$ cat src/rtl/ram_fifo_ctrl_pkg.sv
// Shared constants and helpers for the RAM-backed FIFO controller.
// Holds the depth derivation and the output buffer size.
package ram_fifo_ctrl_pkg;

  localparam int OBUF_DEPTH = 2;

  function automatic int fifo_depth(input int aw);
    return 1 << aw;
  endfunction

endpackage

$ cat src/rtl/ram_fifo_obuf.sv
// Two-entry output buffer in FIFO order; e0 is always the head.
// Ports: clk, rst, push/push_data, pop, valid, data, count.
module ram_fifo_obuf
  import ram_fifo_ctrl_pkg::*;
#(
  parameter int DATA_WIDTH = 8
) (
  input  logic                  clk,
  input  logic                  rst,
  input  logic                  push,
  input  logic [DATA_WIDTH-1:0] push_data,
  input  logic                  pop,
  output logic                  valid,
  output logic [DATA_WIDTH-1:0] data,
  output logic [1:0]            count
);

  localparam logic [1:0] FULL = 2'(OBUF_DEPTH);

  logic [DATA_WIDTH-1:0] e0;
  logic [DATA_WIDTH-1:0] e1;
  logic [1:0]            cnt;
  logic                  do_pop;

  assign do_pop = pop && (cnt != 2'd0);

  always_ff @(posedge clk or posedge rst) begin
    if (rst) begin
      e0  <= '0;
      e1  <= '0;
      cnt <= 2'd0;
    end else begin
      unique case ({push, do_pop})
        2'b10: begin
          if (cnt == 2'd0) e0 <= push_data;
          else             e1 <= push_data;
          if (cnt != FULL) cnt <= cnt + 2'd1;
        end
        2'b01: begin
          e0  <= e1;
          cnt <= cnt - 2'd1;
        end
        2'b11: begin
          // Pop and capture together: occupancy unchanged.
          if (cnt == 2'd1) begin
            e0 <= push_data;
          end else begin
            e0 <= e1;
            e1 <= push_data;
          end
        end
        default: ;
      endcase
    end
  end

  assign valid = (cnt != 2'd0);
  assign data  = e0;
  assign count = cnt;

endmodule

$ cat src/rtl/ram_fifo_ctrl.sv
// FIFO controller over a single-port RAM with a 2-word output buffer.
// Ports: in_* upstream, out_* downstream, ram_* RAM side, mem_count.
module ram_fifo_ctrl
  import ram_fifo_ctrl_pkg::*;
#(
  parameter int DATA_WIDTH = 8,
  parameter int ADDR_WIDTH = 8
) (
  input  logic                  clk,
  input  logic                  rst,
  input  logic                  in_valid,
  output logic                  in_ready,
  input  logic [DATA_WIDTH-1:0] in_data,
  output logic                  out_valid,
  input  logic                  out_ready,
  output logic [DATA_WIDTH-1:0] out_data,
  output logic                  ram_we,
  output logic [ADDR_WIDTH-1:0] ram_addr,
  output logic [DATA_WIDTH-1:0] ram_data_in,
  input  logic [DATA_WIDTH-1:0] ram_data_out,
  output logic [ADDR_WIDTH:0]   mem_count
);

  localparam int DEPTH = fifo_depth(ADDR_WIDTH);
  localparam logic [ADDR_WIDTH:0] FULL = (ADDR_WIDTH+1)'(DEPTH);
  localparam logic [1:0] OB_MAX = 2'(OBUF_DEPTH);

  logic [ADDR_WIDTH-1:0] wr_ptr;
  logic [ADDR_WIDTH-1:0] rd_ptr;
  logic                  pri;
  logic                  rd_inflight;
  logic [1:0]            obuf_cnt;
  logic                  wr_req;
  logic                  rd_req;
  logic                  wr_gnt;
  logic                  rd_gnt;

  assign wr_req = in_valid && (mem_count < FULL);
  // In-flight read counts as occupied so the buffer never overflows.
  assign rd_req = (mem_count != '0) &&
                  ((obuf_cnt + {1'b0, rd_inflight}) < OB_MAX);

  assign wr_gnt = !rst && wr_req && (!rd_req || !pri);
  assign rd_gnt = !rst && rd_req && (!wr_req || pri);

  assign in_ready    = wr_gnt;
  assign ram_we      = wr_gnt;
  assign ram_addr    = wr_gnt ? wr_ptr : rd_ptr;
  assign ram_data_in = in_data;

  always_ff @(posedge clk or posedge rst) begin
    if (rst) begin
      wr_ptr      <= '0;
      rd_ptr      <= '0;
      mem_count   <= '0;
      rd_inflight <= 1'b0;
      pri         <= 1'b0;
    end else begin
      rd_inflight <= rd_gnt;
      if (wr_req && rd_req) pri <= ~pri;
      if (wr_gnt) begin
        wr_ptr    <= wr_ptr + 1'b1;
        mem_count <= mem_count + 1'b1;
      end else if (rd_gnt) begin
        rd_ptr    <= rd_ptr + 1'b1;
        mem_count <= mem_count - 1'b1;
      end
    end
  end

  ram_fifo_obuf #(
    .DATA_WIDTH(DATA_WIDTH)
  ) u_obuf (
    .clk      (clk),
    .rst      (rst),
    .push     (rd_inflight),
    .push_data(ram_data_out),
    .pop      (out_ready),
    .valid    (out_valid),
    .data     (out_data),
    .count    (obuf_cnt)
  );

endmodule

$ cat config.mk
export PLATFORM = ihp-sg13g2
export DESIGN_NAME = ram_fifo_ctrl
export DESIGN_NICKNAME = d
export VERILOG_FILES = /design/src/rtl/ram_fifo_ctrl_pkg.sv /design/src/rtl/ram_fifo_obuf.sv /design/src/rtl/ram_fifo_ctrl.sv
export SDC_FILE = /design/constraint.sdc
export NUM_CORES = 1
export LEC_CHECK = 0
export ABC_CLOCK_PERIOD_IN_PS = 3100
export BUFFER_PORTS_ARGS = -buffer_cell sg13g2_buf_4
export CAP_MARGIN = 30
export CELL_PAD_IN_SITES_DETAIL_PLACEMENT = 0
export CELL_PAD_IN_SITES_GLOBAL_PLACEMENT = 1
export CORE_MARGIN = 20
export CORE_UTILIZATION = 40
export CTS_BUF_LIST = sg13g2_buf_4
export DETAILED_ROUTE_END_ITERATION = 7
export PLACE_DENSITY = 0.73
export SYNTH_ARGS = -nofsm -noshare
export SYNTH_HDL_FRONTEND = slang
export SYNTH_SLANG_ARGS = --single-unit
export TNS_END_PERCENT = 50
$ cat constraint.sdc
create_clock -name clk -period 3.1 [get_ports clk]
set_clock_uncertainty 0.1 [all_clocks]
set_input_delay 0.465 -clock clk [delete_from_list [all_inputs] [get_ports clk]]
set_output_delay 0.465 -clock clk [all_outputs]
set_load 0.05 [all_outputs]
# Yosys cells after proc, flatten, opt, wreduce, memory -nomap -nowiden
# Index checks and enable logic that the tools add are counted.
dict set report word_totals {
  output_inout_bits 36
  inputBits 20
  register_bits 45
  wordCells 64
  mem_count 0
  latch_bits 0
  ram_bits 0
  rom_bits 0
}
dict set report classes {
  n_lt_le_gt_ge 2
  n_reduce_logical 25
  bitwise_logic 2
  mul 0
  n_div 0
  n_mux 11
  n_shift 0
  eq_ne 9
  addsub 7
}
# operator n
set ops {}
lappend ops {{$mux W8} 5}
lappend ops {{$pmux W8 S3} 1}
lappend ops {{$mux W9} 2}
lappend ops {{$add A8 B1 Y8 const B} 2}
lappend ops {{$pmux W8 S2} 1}
lappend ops {{$add A9 B1 Y9 const B} 1}
lappend ops {{$lt A9 B9 Y1 const B} 1}
lappend ops {{$reduce_bool A9 Y1} 1}
lappend ops {{$sub A9 B1 Y9 const B} 1}
lappend ops {{$logic_and A1 B1 Y1} 8}
lappend ops {{$reduce_bool A2 Y1} 4}
lappend ops {{$ne A2 B2 Y1 const B} 3}
lappend ops {{$reduce_and A2 Y1} 3}
lappend ops {{$eq A2 B1 Y1 const B} 2}
lappend ops {{$eq A2 B2 Y1 const B} 2}
lappend ops {{$logic_not A1 Y1} 4}
lappend ops {{$ne A2 B1 Y1 const B} 2}
lappend ops {{$pmux W2 S2} 1}
lappend ops {{$reduce_and A3 Y1} 1}
lappend ops {{$reduce_bool A3 Y1} 1}
lappend ops {{$add A2 B1 Y2} 1}
lappend ops {{$add A2 B1 Y2 const B} 1}
lappend ops {{$logic_not A2 Y1} 1}
lappend ops {{$logic_or A1 B1 Y1} 2}
lappend ops {{other kinds (4)} 5}

# Logic depth before layout (Yosys ltp)
# Gate-level depths: netlist of the first run.
dict set report logic_depth {
  word_depth 8
  depth_mapped 9
  ltp_nobuf 6
}

# Hierarchy
# Synthesis of the first run repeated with hierarchy kept, for this count alone.
dict set report hier_totals {
  hier_cells 239
  hier_area_um2 4407.0
}
# module area_per_inst_um2 instances seq_area_each_um2 cells_per_inst
set modules_own_cells {}
lappend modules_own_cells {ram_fifo_ctrl 2676.1 1 1322.7 144}
lappend modules_own_cells {ram_fifo_obuf 1730.9 1 881.8 95}

# Worst setup path before layout of the first run
# No wires, ideal clock.
dict set report synth_timing {
  path_type {input-to-output}
  from {input port rst}
  to {output port ram_addr[1]}
  path_buffers 2
  t_required_ns 2.535
  arrival_time_ns 1.937
  path_stages 7
  setup_slack_ns 0.598
  cell_sequence {inv_1 nand2_1 a21o_1 buf_8 inv_8 buf_8 mux2_1}
}
dict set report synth_via {
  elab_chain_cells 4
}
# element line
set synth_lines {}
lappend synth_lines {{start, declared} ram_fifo_ctrl.sv:10} ;# input logic rst,
lappend synth_lines {{$logic_not A1 Y1 (no line)} -}
lappend synth_lines {{$logic_and A1 B1 Y1 (2 in a row)} ram_fifo_ctrl.sv:43} ;# assign wr_gnt = !rst && wr_req && (!rd_req || !pri);
lappend synth_lines {{via in_ready} ram_fifo_ctrl.sv:12} ;# output logic in_ready,
lappend synth_lines {{$mux W8} ram_fifo_ctrl.sv:48} ;# assign ram_addr = wr_gnt ? wr_ptr : rd_ptr;
lappend synth_lines {{end, declared} ram_fifo_ctrl.sv:18} ;# output logic [ADDR_WIDTH-1:0] ram_addr,
# The timed path passes the listed nets, and every way through them passes these cells.

# Worst setup path after layout of the first run
dict set report layout_timing {
  from {register mem_count[0]}
  to {output port in_ready}
}
dict set report layout_via {
  elab_chain_cells 5
  word_cells_on_any_way 8
  cone_classes {order compare (1); reduce/logical (7)}
}
# element line
set layout_lines {}
lappend layout_lines {{start, declared} ram_fifo_ctrl.sv:21} ;# output logic [ADDR_WIDTH:0] mem_count
lappend layout_lines {{start signal, assigned} ram_fifo_ctrl.sv:63} ;# mem_count <= mem_count + 1'b1;
lappend layout_lines {{start signal, assigned} ram_fifo_ctrl.sv:66} ;# mem_count <= mem_count - 1'b1;
lappend layout_lines {{parallel branches: the longest is 4 deep, another holds $lt A9 B9 Y1} -}
lappend layout_lines {{$logic_and A1 B1 Y1 *} ram_fifo_ctrl.sv:43}
lappend layout_lines {{end, declared} ram_fifo_ctrl.sv:12}
# Mark *: on every way between the ends.

==> out/metrics.csv, run 1 <==
stage,metric,value,unit
sta,# setup viols final,0,
clocking,Sinks on Clock Net,45,
clocking,post-CTS sizing,0,
finish,fillers,604,
floorplanning,number of well taps,0,
setup_path,CP max stage cell,or4_1,
finish,share of cells above drive strength 1,0.202,
finish,utilization after layout,0.488,
global_route,first-pass GRT wire length,11000,µm
setup_path,reg2reg setup slack,1.21,ns
run,MaxCap Viol Count,0,
placed_design,half-perimeter wire length after placement,5250,µm
route,Metal4 wire len,47,µm
route,DR WL Metal3,3050,µm
route,vias after detailed routing,1615,
worst_hold_path,min-delay src,wr_ptr[7],
global_route,largest net degree at the start of global routing,9,
clocking,Worst-Skew Late Latency,0.23,ns
clocking,CTS Buf Count,9,
worst_hold_path,class of the worst hold path,reg2reg,
placed_design,final RePlAce weighted congestion,0.494,
setup_path,"slowest stage delay, CP",0.29,ns
route,WL/cell,24.6,µm
setup_path,Worst R2R End,wr_ptr[5],
floorplanning,DIE HEIGHT,144,µm
power_and_ir_drop,Max VDD drop,3.60,mV
floorplanning,number of I/O pins,56,
floorplanning,Initial Util,0.423,
floorplanning,Die ar.,20600,µm²
route,final antenna-violating net count,0,
sta,worst slew pin tran,0.549,ns
route,drt drc,0,
route,DR top layer,Metal4,
floorplanning,DIE WIDTH,144,µm
setup_path,crit end category,primary output,
synth,"Distinct cells, synth",30,
synth,Seq cells post-synth,45,
setup_path,reg2reg path depth,8,
global_route,number of global-route vias before repair,1829,
setup_path,crit-path max FO,8,
power_and_ir_drop,Power Density,505,nW/µm²
sta,Fmax,423,MHz
global_route,antenna violations before repair,0,
finish,Area Growth Syn to Fin,15.4,%
sta,Pins Over Slew Limit,0,
clocking,clk buf depth,2,
route,first drt pass iteration count,4,
synth,share of the synthesized area in the top cell type,0.514,
floorplanning,Core ar.,10100,µm²
synth,Synth Flop Type,dfrbpq_1,
clocking,CTS Hold Bufs,0,
global_route,Total GRT Usage,0.0487,
floorplanning,num rows,26,
clocking,TritonCTS clock tree,built,
setup_path,worst setup path category,reg2out,
worst_hold_path,worst hold stages,1,
power_and_ir_drop,leakage,0.351,µW
sta,fin crit share,0.763,
clocking,post-CTS setup buffer count,0,
finish,Nets,291,
route,number of DRC markers in iteration 0,50,
setup_path,Worst EP required,2.53,ns
clocking,H-tree levels,3,
synth,Syn Nets,243,
synth,Avg Inst Size Synth,19.2,µm²
global_route,remaining global-route overflow,0,
clocking,"CTS clk-pin slew, worst paths",0.04,ns
clocking,clk root buf,buf_4,
setup_path,worst path cell trace,"or4_1, or4_1, a21o_1, inv_8, buf_1, buf_1, buf_4",
status,status,"complete, no violations",
synth,post-synthesis cell area,4290,µm²
synth,cell accounting for the most synthesized area,dfrbpq_1,
synth,top post-synthesis cells by area,"dfrbpq_1, mux2_1, xnor2_1, xor2_1, o21ai_1",
placed_design,Port Buffer Count,39,
sta,Setup Total Neg Slack,0,ns
sta,RSZ-0062 raised after global routing,false,
setup_path,Worst Setup Start Kind,flop,
sta,Max-slew headroom,0.781,
sta,hold slack,0.179,ns
finish,Inserted Diodes,0,
synth,Ys Warns,1,
finish,Post-Layout Cell Count,272,
synth,"Seq/Total Area, Yosys",0.514,
synth,Synth top cells by count,"dfrbpq_1, mux2_1, xnor2_1",
sta,pins over their fanout limit,0,
synth,Syn Inst Count,223,
route,DRT Wirelength,6700,µm
sta,fin crit period,2.36,ns
sta,Fin. Hold Viols,0,
route,Avg Vias per Cell,5.94,
route,post-route Metal2 wirelength,3600,µm
placed_design,Placed Instance Area,4810,µm²
finish,cell area after layout,4950,µm²
synth,most frequent cell after synthesis,dfrbpq_1,
placed_design,cell count after placement,260,
setup_path,Worst Path Arrival,1.80,ns
setup_path,RR Startpoint,mem_count[0],
worst_hold_path,Hold EP,wr_ptr[7],
==> placed cells by master (no fill, tap or decap) <==
master	netlist	final
a21o_1	2	2
a21oi_1	3	3
a22oi_1	6	6
and2_1	4	4
and3_1	3	3
buf_1	13	15
buf_4	0	48
dfrbpq_1	45	45
inv_1	13	16
inv_4	1	1
inv_8	1	1
mux2_1	32	32
nand2_1	13	13
nand2b_1	3	3
nand3_1	8	8
nand3b_1	2	2
nand4_1	4	4
nor2_1	8	8
nor2b_1	3	3
nor3_1	6	6
nor3_2	1	1
nor4_1	3	3
nor4_2	2	2
o21ai_1	11	11
or2_1	1	1
or3_2	2	2
or4_1	3	3
xnor2_1	19	19
xor2_1	7	7
==> state kept, by name (all words and copies together) (netlist names) <==
signal / cells
u_obuf.e1: 8
mem_count: 9
rd_ptr: 8
u_obuf.data: 8
pri: 1
wr_ptr: 8
rd_inflight: 1
u_obuf.count: 2
==> routing by layer <==
metal / up-vias / GRT usage
Metal5: - / 0
Metal4: 0 / 0.000460
Metal3: 8 / 0.0804
Metal2: 718 / 0.118
Metal1: 889 / -
==> how the worst max path moves through the flow <==
| stage | startpoint | end | slack, ns | cells after the start |
|---|---|---|---|---|
| final | mem_count[0] | in_ready | 0.74 | 7 |
| after global routing | mem_count[0] | in_ready | 0.62 | 7 |
| after CTS | mem_count[1] | in_ready | 0.71 | 7 |
| after detailed placement | rst | in_ready | 0.94 | 8 |
| after global placement | in_valid | ram_we | 0.97 | 8 |
| after floorplan | rst | ram_addr[1] | 0.60 | 7 |
==> cells by family (layout without fill, tap and decap cells) <==
| group | after synthesis | count (layout) | synth area share |
|---|---|---|---|
| and+or+nand+nor | 66 | 66 | 0.152 |
| DFF | 45 | 45 | 0.514 |
| buffers and inverters | 32 | 81 | 0.0605 |
| xor gates and xnor gates | 26 | 26 | 0.0880 |
| muxes | 32 | 32 | 0.135 |
| AOI/OAI and AO/OA | 22 | 22 | 0.0507 |
==> worst max-delay path: cells and delay by family, from the launching register on <==
family                 cells  cell delay [ns]
DFF                        1             0.24
and+or+nand+nor            2             0.49
buffers and inverters      4             0.59
AOI/OAI and AO/OA          1             0.23
==> power by group <==
part	switching (µW)	internal, µW
registers	144	1140
clock network	127	110
logic	541	444
==> final cells by class <==
cell class | count | area [µm²] | area share
Timing Repair Buffer | 54 | 675 | 0.136
Multi-Input combinational cell | 146 | 1830 | 0.369
Inverter | 15 | 99.8 | 0.0201
Clock buffer | 9 | 131 | 0.0264
Clock inverter | 3 | 16.3 | 0.00330
Sequential cell | 45 | 2200 | 0.445
==> stage by stage <==
stage / setup slack [ns] / power [µW]
2_1_floorplan: 0.598 / 1990
3_3_place_gp: 0.972 / 2290
3_5_place_dp: 0.939 / 2290
4_1_cts: 0.711 / 2530
5_1_grt: 0.620 / 2640
6_report: 0.736 / 2500
No activity file was read; power rests on OpenSTA's default activity.
==> inputs of run 2 (changes only) <==
ABC_CLOCK_PERIOD_IN_PS = 2200   (was 3100)
clock period = 2.2 ns   (was 3.1 ns; I/O delays follow)
==> run 2 against run 1 <==
  * Critical path depth unchanged
  * Clock power increased by 43%
  * Sequential power increased by 41%
  * Worst hold slack got worse by 0.012 ns
  * Wire length increased by 1.3%
  * Critical endpoint is now ram_we
  * Largest cell class unchanged
  * Highest routed layer unchanged
==> out/metrics.csv, run 2 (synthesis gave the netlist of run 1 again) <==
stage,metric,value,unit,change
sta,final worst slack,0.133,ns,-0.603 ns
power_and_ir_drop,Pwr Total,3540,µW,+41%
global_route,number of global-route vias before repair,1802,,-1.5%
power_and_ir_drop,Max VDD drop,4.91,mV,+36%
setup_path,crit end category,primary output,,
clocking,H-tree levels,3,,unchanged
route,Avg Vias per Cell,5.96,,+0.37%
finish,area occupied by multi-input gates,1830,µm²,unchanged
global_route,remaining global-route overflow,0,,unchanged
finish,sequential cell area,2200,µm²,unchanged
power_and_ir_drop,Internal,2380,µW,+41%
floorplanning,Die ar.,20600,µm²,unchanged
finish,most frequent cells in the layout,"buf_4, dfrbpq_1, mux2_1",,
finish,cell area after layout,4960,µm²,+0.22%
clocking,post-CTS sizing,0,,unchanged
power_and_ir_drop,Sw Ratio,0.326,,+0.00148
route,DR WL Metal3,3280,µm,+7.5%
status,status,"complete, no violations",,
power_and_ir_drop,clock share of power,0.096,,about the same
floorplanning,number of well taps,0,,unchanged
worst_hold_path,worst hold stages,3,,+2
power_and_ir_drop,Comb power frac,0.393,,about the same
setup_path,Worst Setup Start Kind,flop,,
placed_design,half-perimeter wire length after placement,5150,µm,-1.9%
setup_path,reg2reg path depth,8,,unchanged
clocking,"CTS clk-pin slew, worst paths",0.04,ns,about the same
placed_design,final RePlAce weighted congestion,0.499,,+0.99%
clocking,clk root buf,buf_4,,
finish,Nets,292,,+0.34%
global_route,Total GRT Usage,0.0493,,+0.000650
setup_path,crit-path max FO,8,,unchanged
finish,Area Growth Syn to Fin,15.7,%,
route,WL/cell,24.9,µm,+0.96%
global_route,antenna violations before repair,0,,unchanged
route,Metal4 wire len,51,µm,+8.5%
sta,Setup Total Neg Slack,0,ns,unchanged
sta,# setup viols final,0,,unchanged
setup_path,Worst R2R End,wr_ptr[4],,
power_and_ir_drop,sequential group share of total power,0.511,,about the same
floorplanning,DIE WIDTH,144,µm,unchanged
route,drt drc,0,,unchanged
clocking,post-CTS setup buffer count,0,,unchanged
sta,pins over their fanout limit,0,,unchanged
placed_design,Port Buffer Count,39,,unchanged
setup_path,Worst EP required,1.77,ns,-0.76 ns
finish,fillers,570,,-5.6%
clocking,CTS Buf Count,9,,unchanged
floorplanning,num rows,26,,unchanged
sta,worst slew pin tran,0.557,ns,+0.00742 ns
placed_design,Placed Instance Area,4820,µm²,+0.23%
clocking,Worst-Skew Late Latency,0.23,ns,about the same
clocking,CTS Hold Bufs,0,,unchanged
placed_design,Setup WS pre-CTS,0.377,ns,-0.562 ns
route,first drt pass iteration count,4,,unchanged
worst_hold_path,class of the worst hold path,in2reg,,
finish,"most common cell after layout, fill and taps aside",buf_4,,
power_and_ir_drop,leakage,0.356,µW,+1.4%
route,final antenna-violating net count,0,,unchanged
sta,fin crit share,0.939,,
floorplanning,number of I/O pins,56,,unchanged
route,vias after detailed routing,1627,,+0.74%
sta,RSZ-0062 raised after global routing,false,,
global_route,first-pass GRT wire length,11200,µm,+1.4%
floorplanning,DIE HEIGHT,144,µm,unchanged
clocking,TritonCTS clock tree,built,,
finish,max FFs per register,9,,unchanged
power_and_ir_drop,Power Density,712,nW/µm²,+41%
sta,Fin. Hold Viols,0,,unchanged
finish,Inserted Diodes,0,,unchanged
route,DRT Wirelength,6790,µm,+1.3%
route,post-route Metal2 wirelength,3460,µm,-4.0%
sta,hold slack,0.167,ns,-0.0121 ns
global_route,largest net degree at the start of global routing,9,,unchanged
sta,Pins Over Slew Limit,0,,unchanged
worst_hold_path,Hold EP,u_obuf.data[6],,
clocking,Sinks on Clock Net,45,,unchanged
setup_path,worst setup path category,reg2out,,
worst_hold_path,min-delay src,ram_data_out[6],,
setup_path,Worst Path Arrival,1.64,ns,-0.16 ns
power_and_ir_drop,P_sw,1150,µW,+42%
floorplanning,Initial Util,0.423,,unchanged
route,number of DRC markers in iteration 0,102,,+100%
setup_path,RR Startpoint,mem_count[1],,
sta,Fmax,484,MHz,
finish,share of cells above drive strength 1,0.209,,+0.00659
sta,fin crit period,2.07,ns,
clocking,clk buf depth,2,,unchanged
finish,Largest Register,mem_count,,
floorplanning,Core ar.,10100,µm²,unchanged
run,MaxCap Viol Count,0,,unchanged
sta,Max-slew headroom,0.778,,-0.00296
setup_path,reg2reg setup slack,0.48,ns,-0.73 ns
==> run 2: per-layer routing <==
metal / vias to the layer above / part of all wire / track usage
Metal1: 893 / - / -
Metal2: 724 / 0.51 / 0.117
Metal3: 10 / 0.48 / 0.0834
Metal4: 0 / 0.0075 / 0.000230
Metal5: - / 0 / 0
==> run 2: critical path, stage by stage (launching register included) <==
cell      delay, ns
dfrbpq_1       0.25
or4_1          0.29
or4_1          0.20
a21o_1         0.17
inv_8          0.04
buf_2          0.13
buf_1          0.16
buf_4          0.16
==> run 2: how the worst max path moves through the flow <==
stage	slack, ns	from	endpoint	cells after the start
2_1_floorplan	0.35	mem_count[1]	ram_addr[1]	7
3_3_place_gp	0.42	mem_count[1]	in_ready	7
3_5_place_dp	0.38	mem_count[1]	ram_we	7
4_1_cts	0.11	mem_count[1]	ram_we	7
5_1_grt	0.03	mem_count[1]	ram_we	7
6_report	0.13	mem_count[1]	ram_we	7
==> run 2: layout make-up <==
class,instances,area share
sequential,45,0.444
multi-input combinational,146,0.368
timing repair buffer,55,0.138
clock buffer,9,0.0263
inverter,15,0.0205
clock inverter,3,0.00329
==> run 2: metrics by stage <==
| step | std cells | util |
|---|---|---|
| global route | 273 | 0.489 |
| finish | 273 | 0.489 |
| global placement | 261 | 0.475 |
| CTS | 273 | 0.489 |
| detailed placement | 261 | 0.475 |
| floorplan | 223 | - |
==> run 2: power groups by stage <==
| stage | registers [µW] | logic (µW) | clock network [µW] |
|---|---|---|---|
| final | 1810 | 1390 | 339 |
| after global routing | 1850 | 1500 | 383 |
| after CTS | 1810 | 1420 | 354 |
| after detailed placement | 1830 | 1410 | 0 |
| after global placement | 1820 | 1410 | 0 |
| after floorplan | 1990 | 811 | 0 |
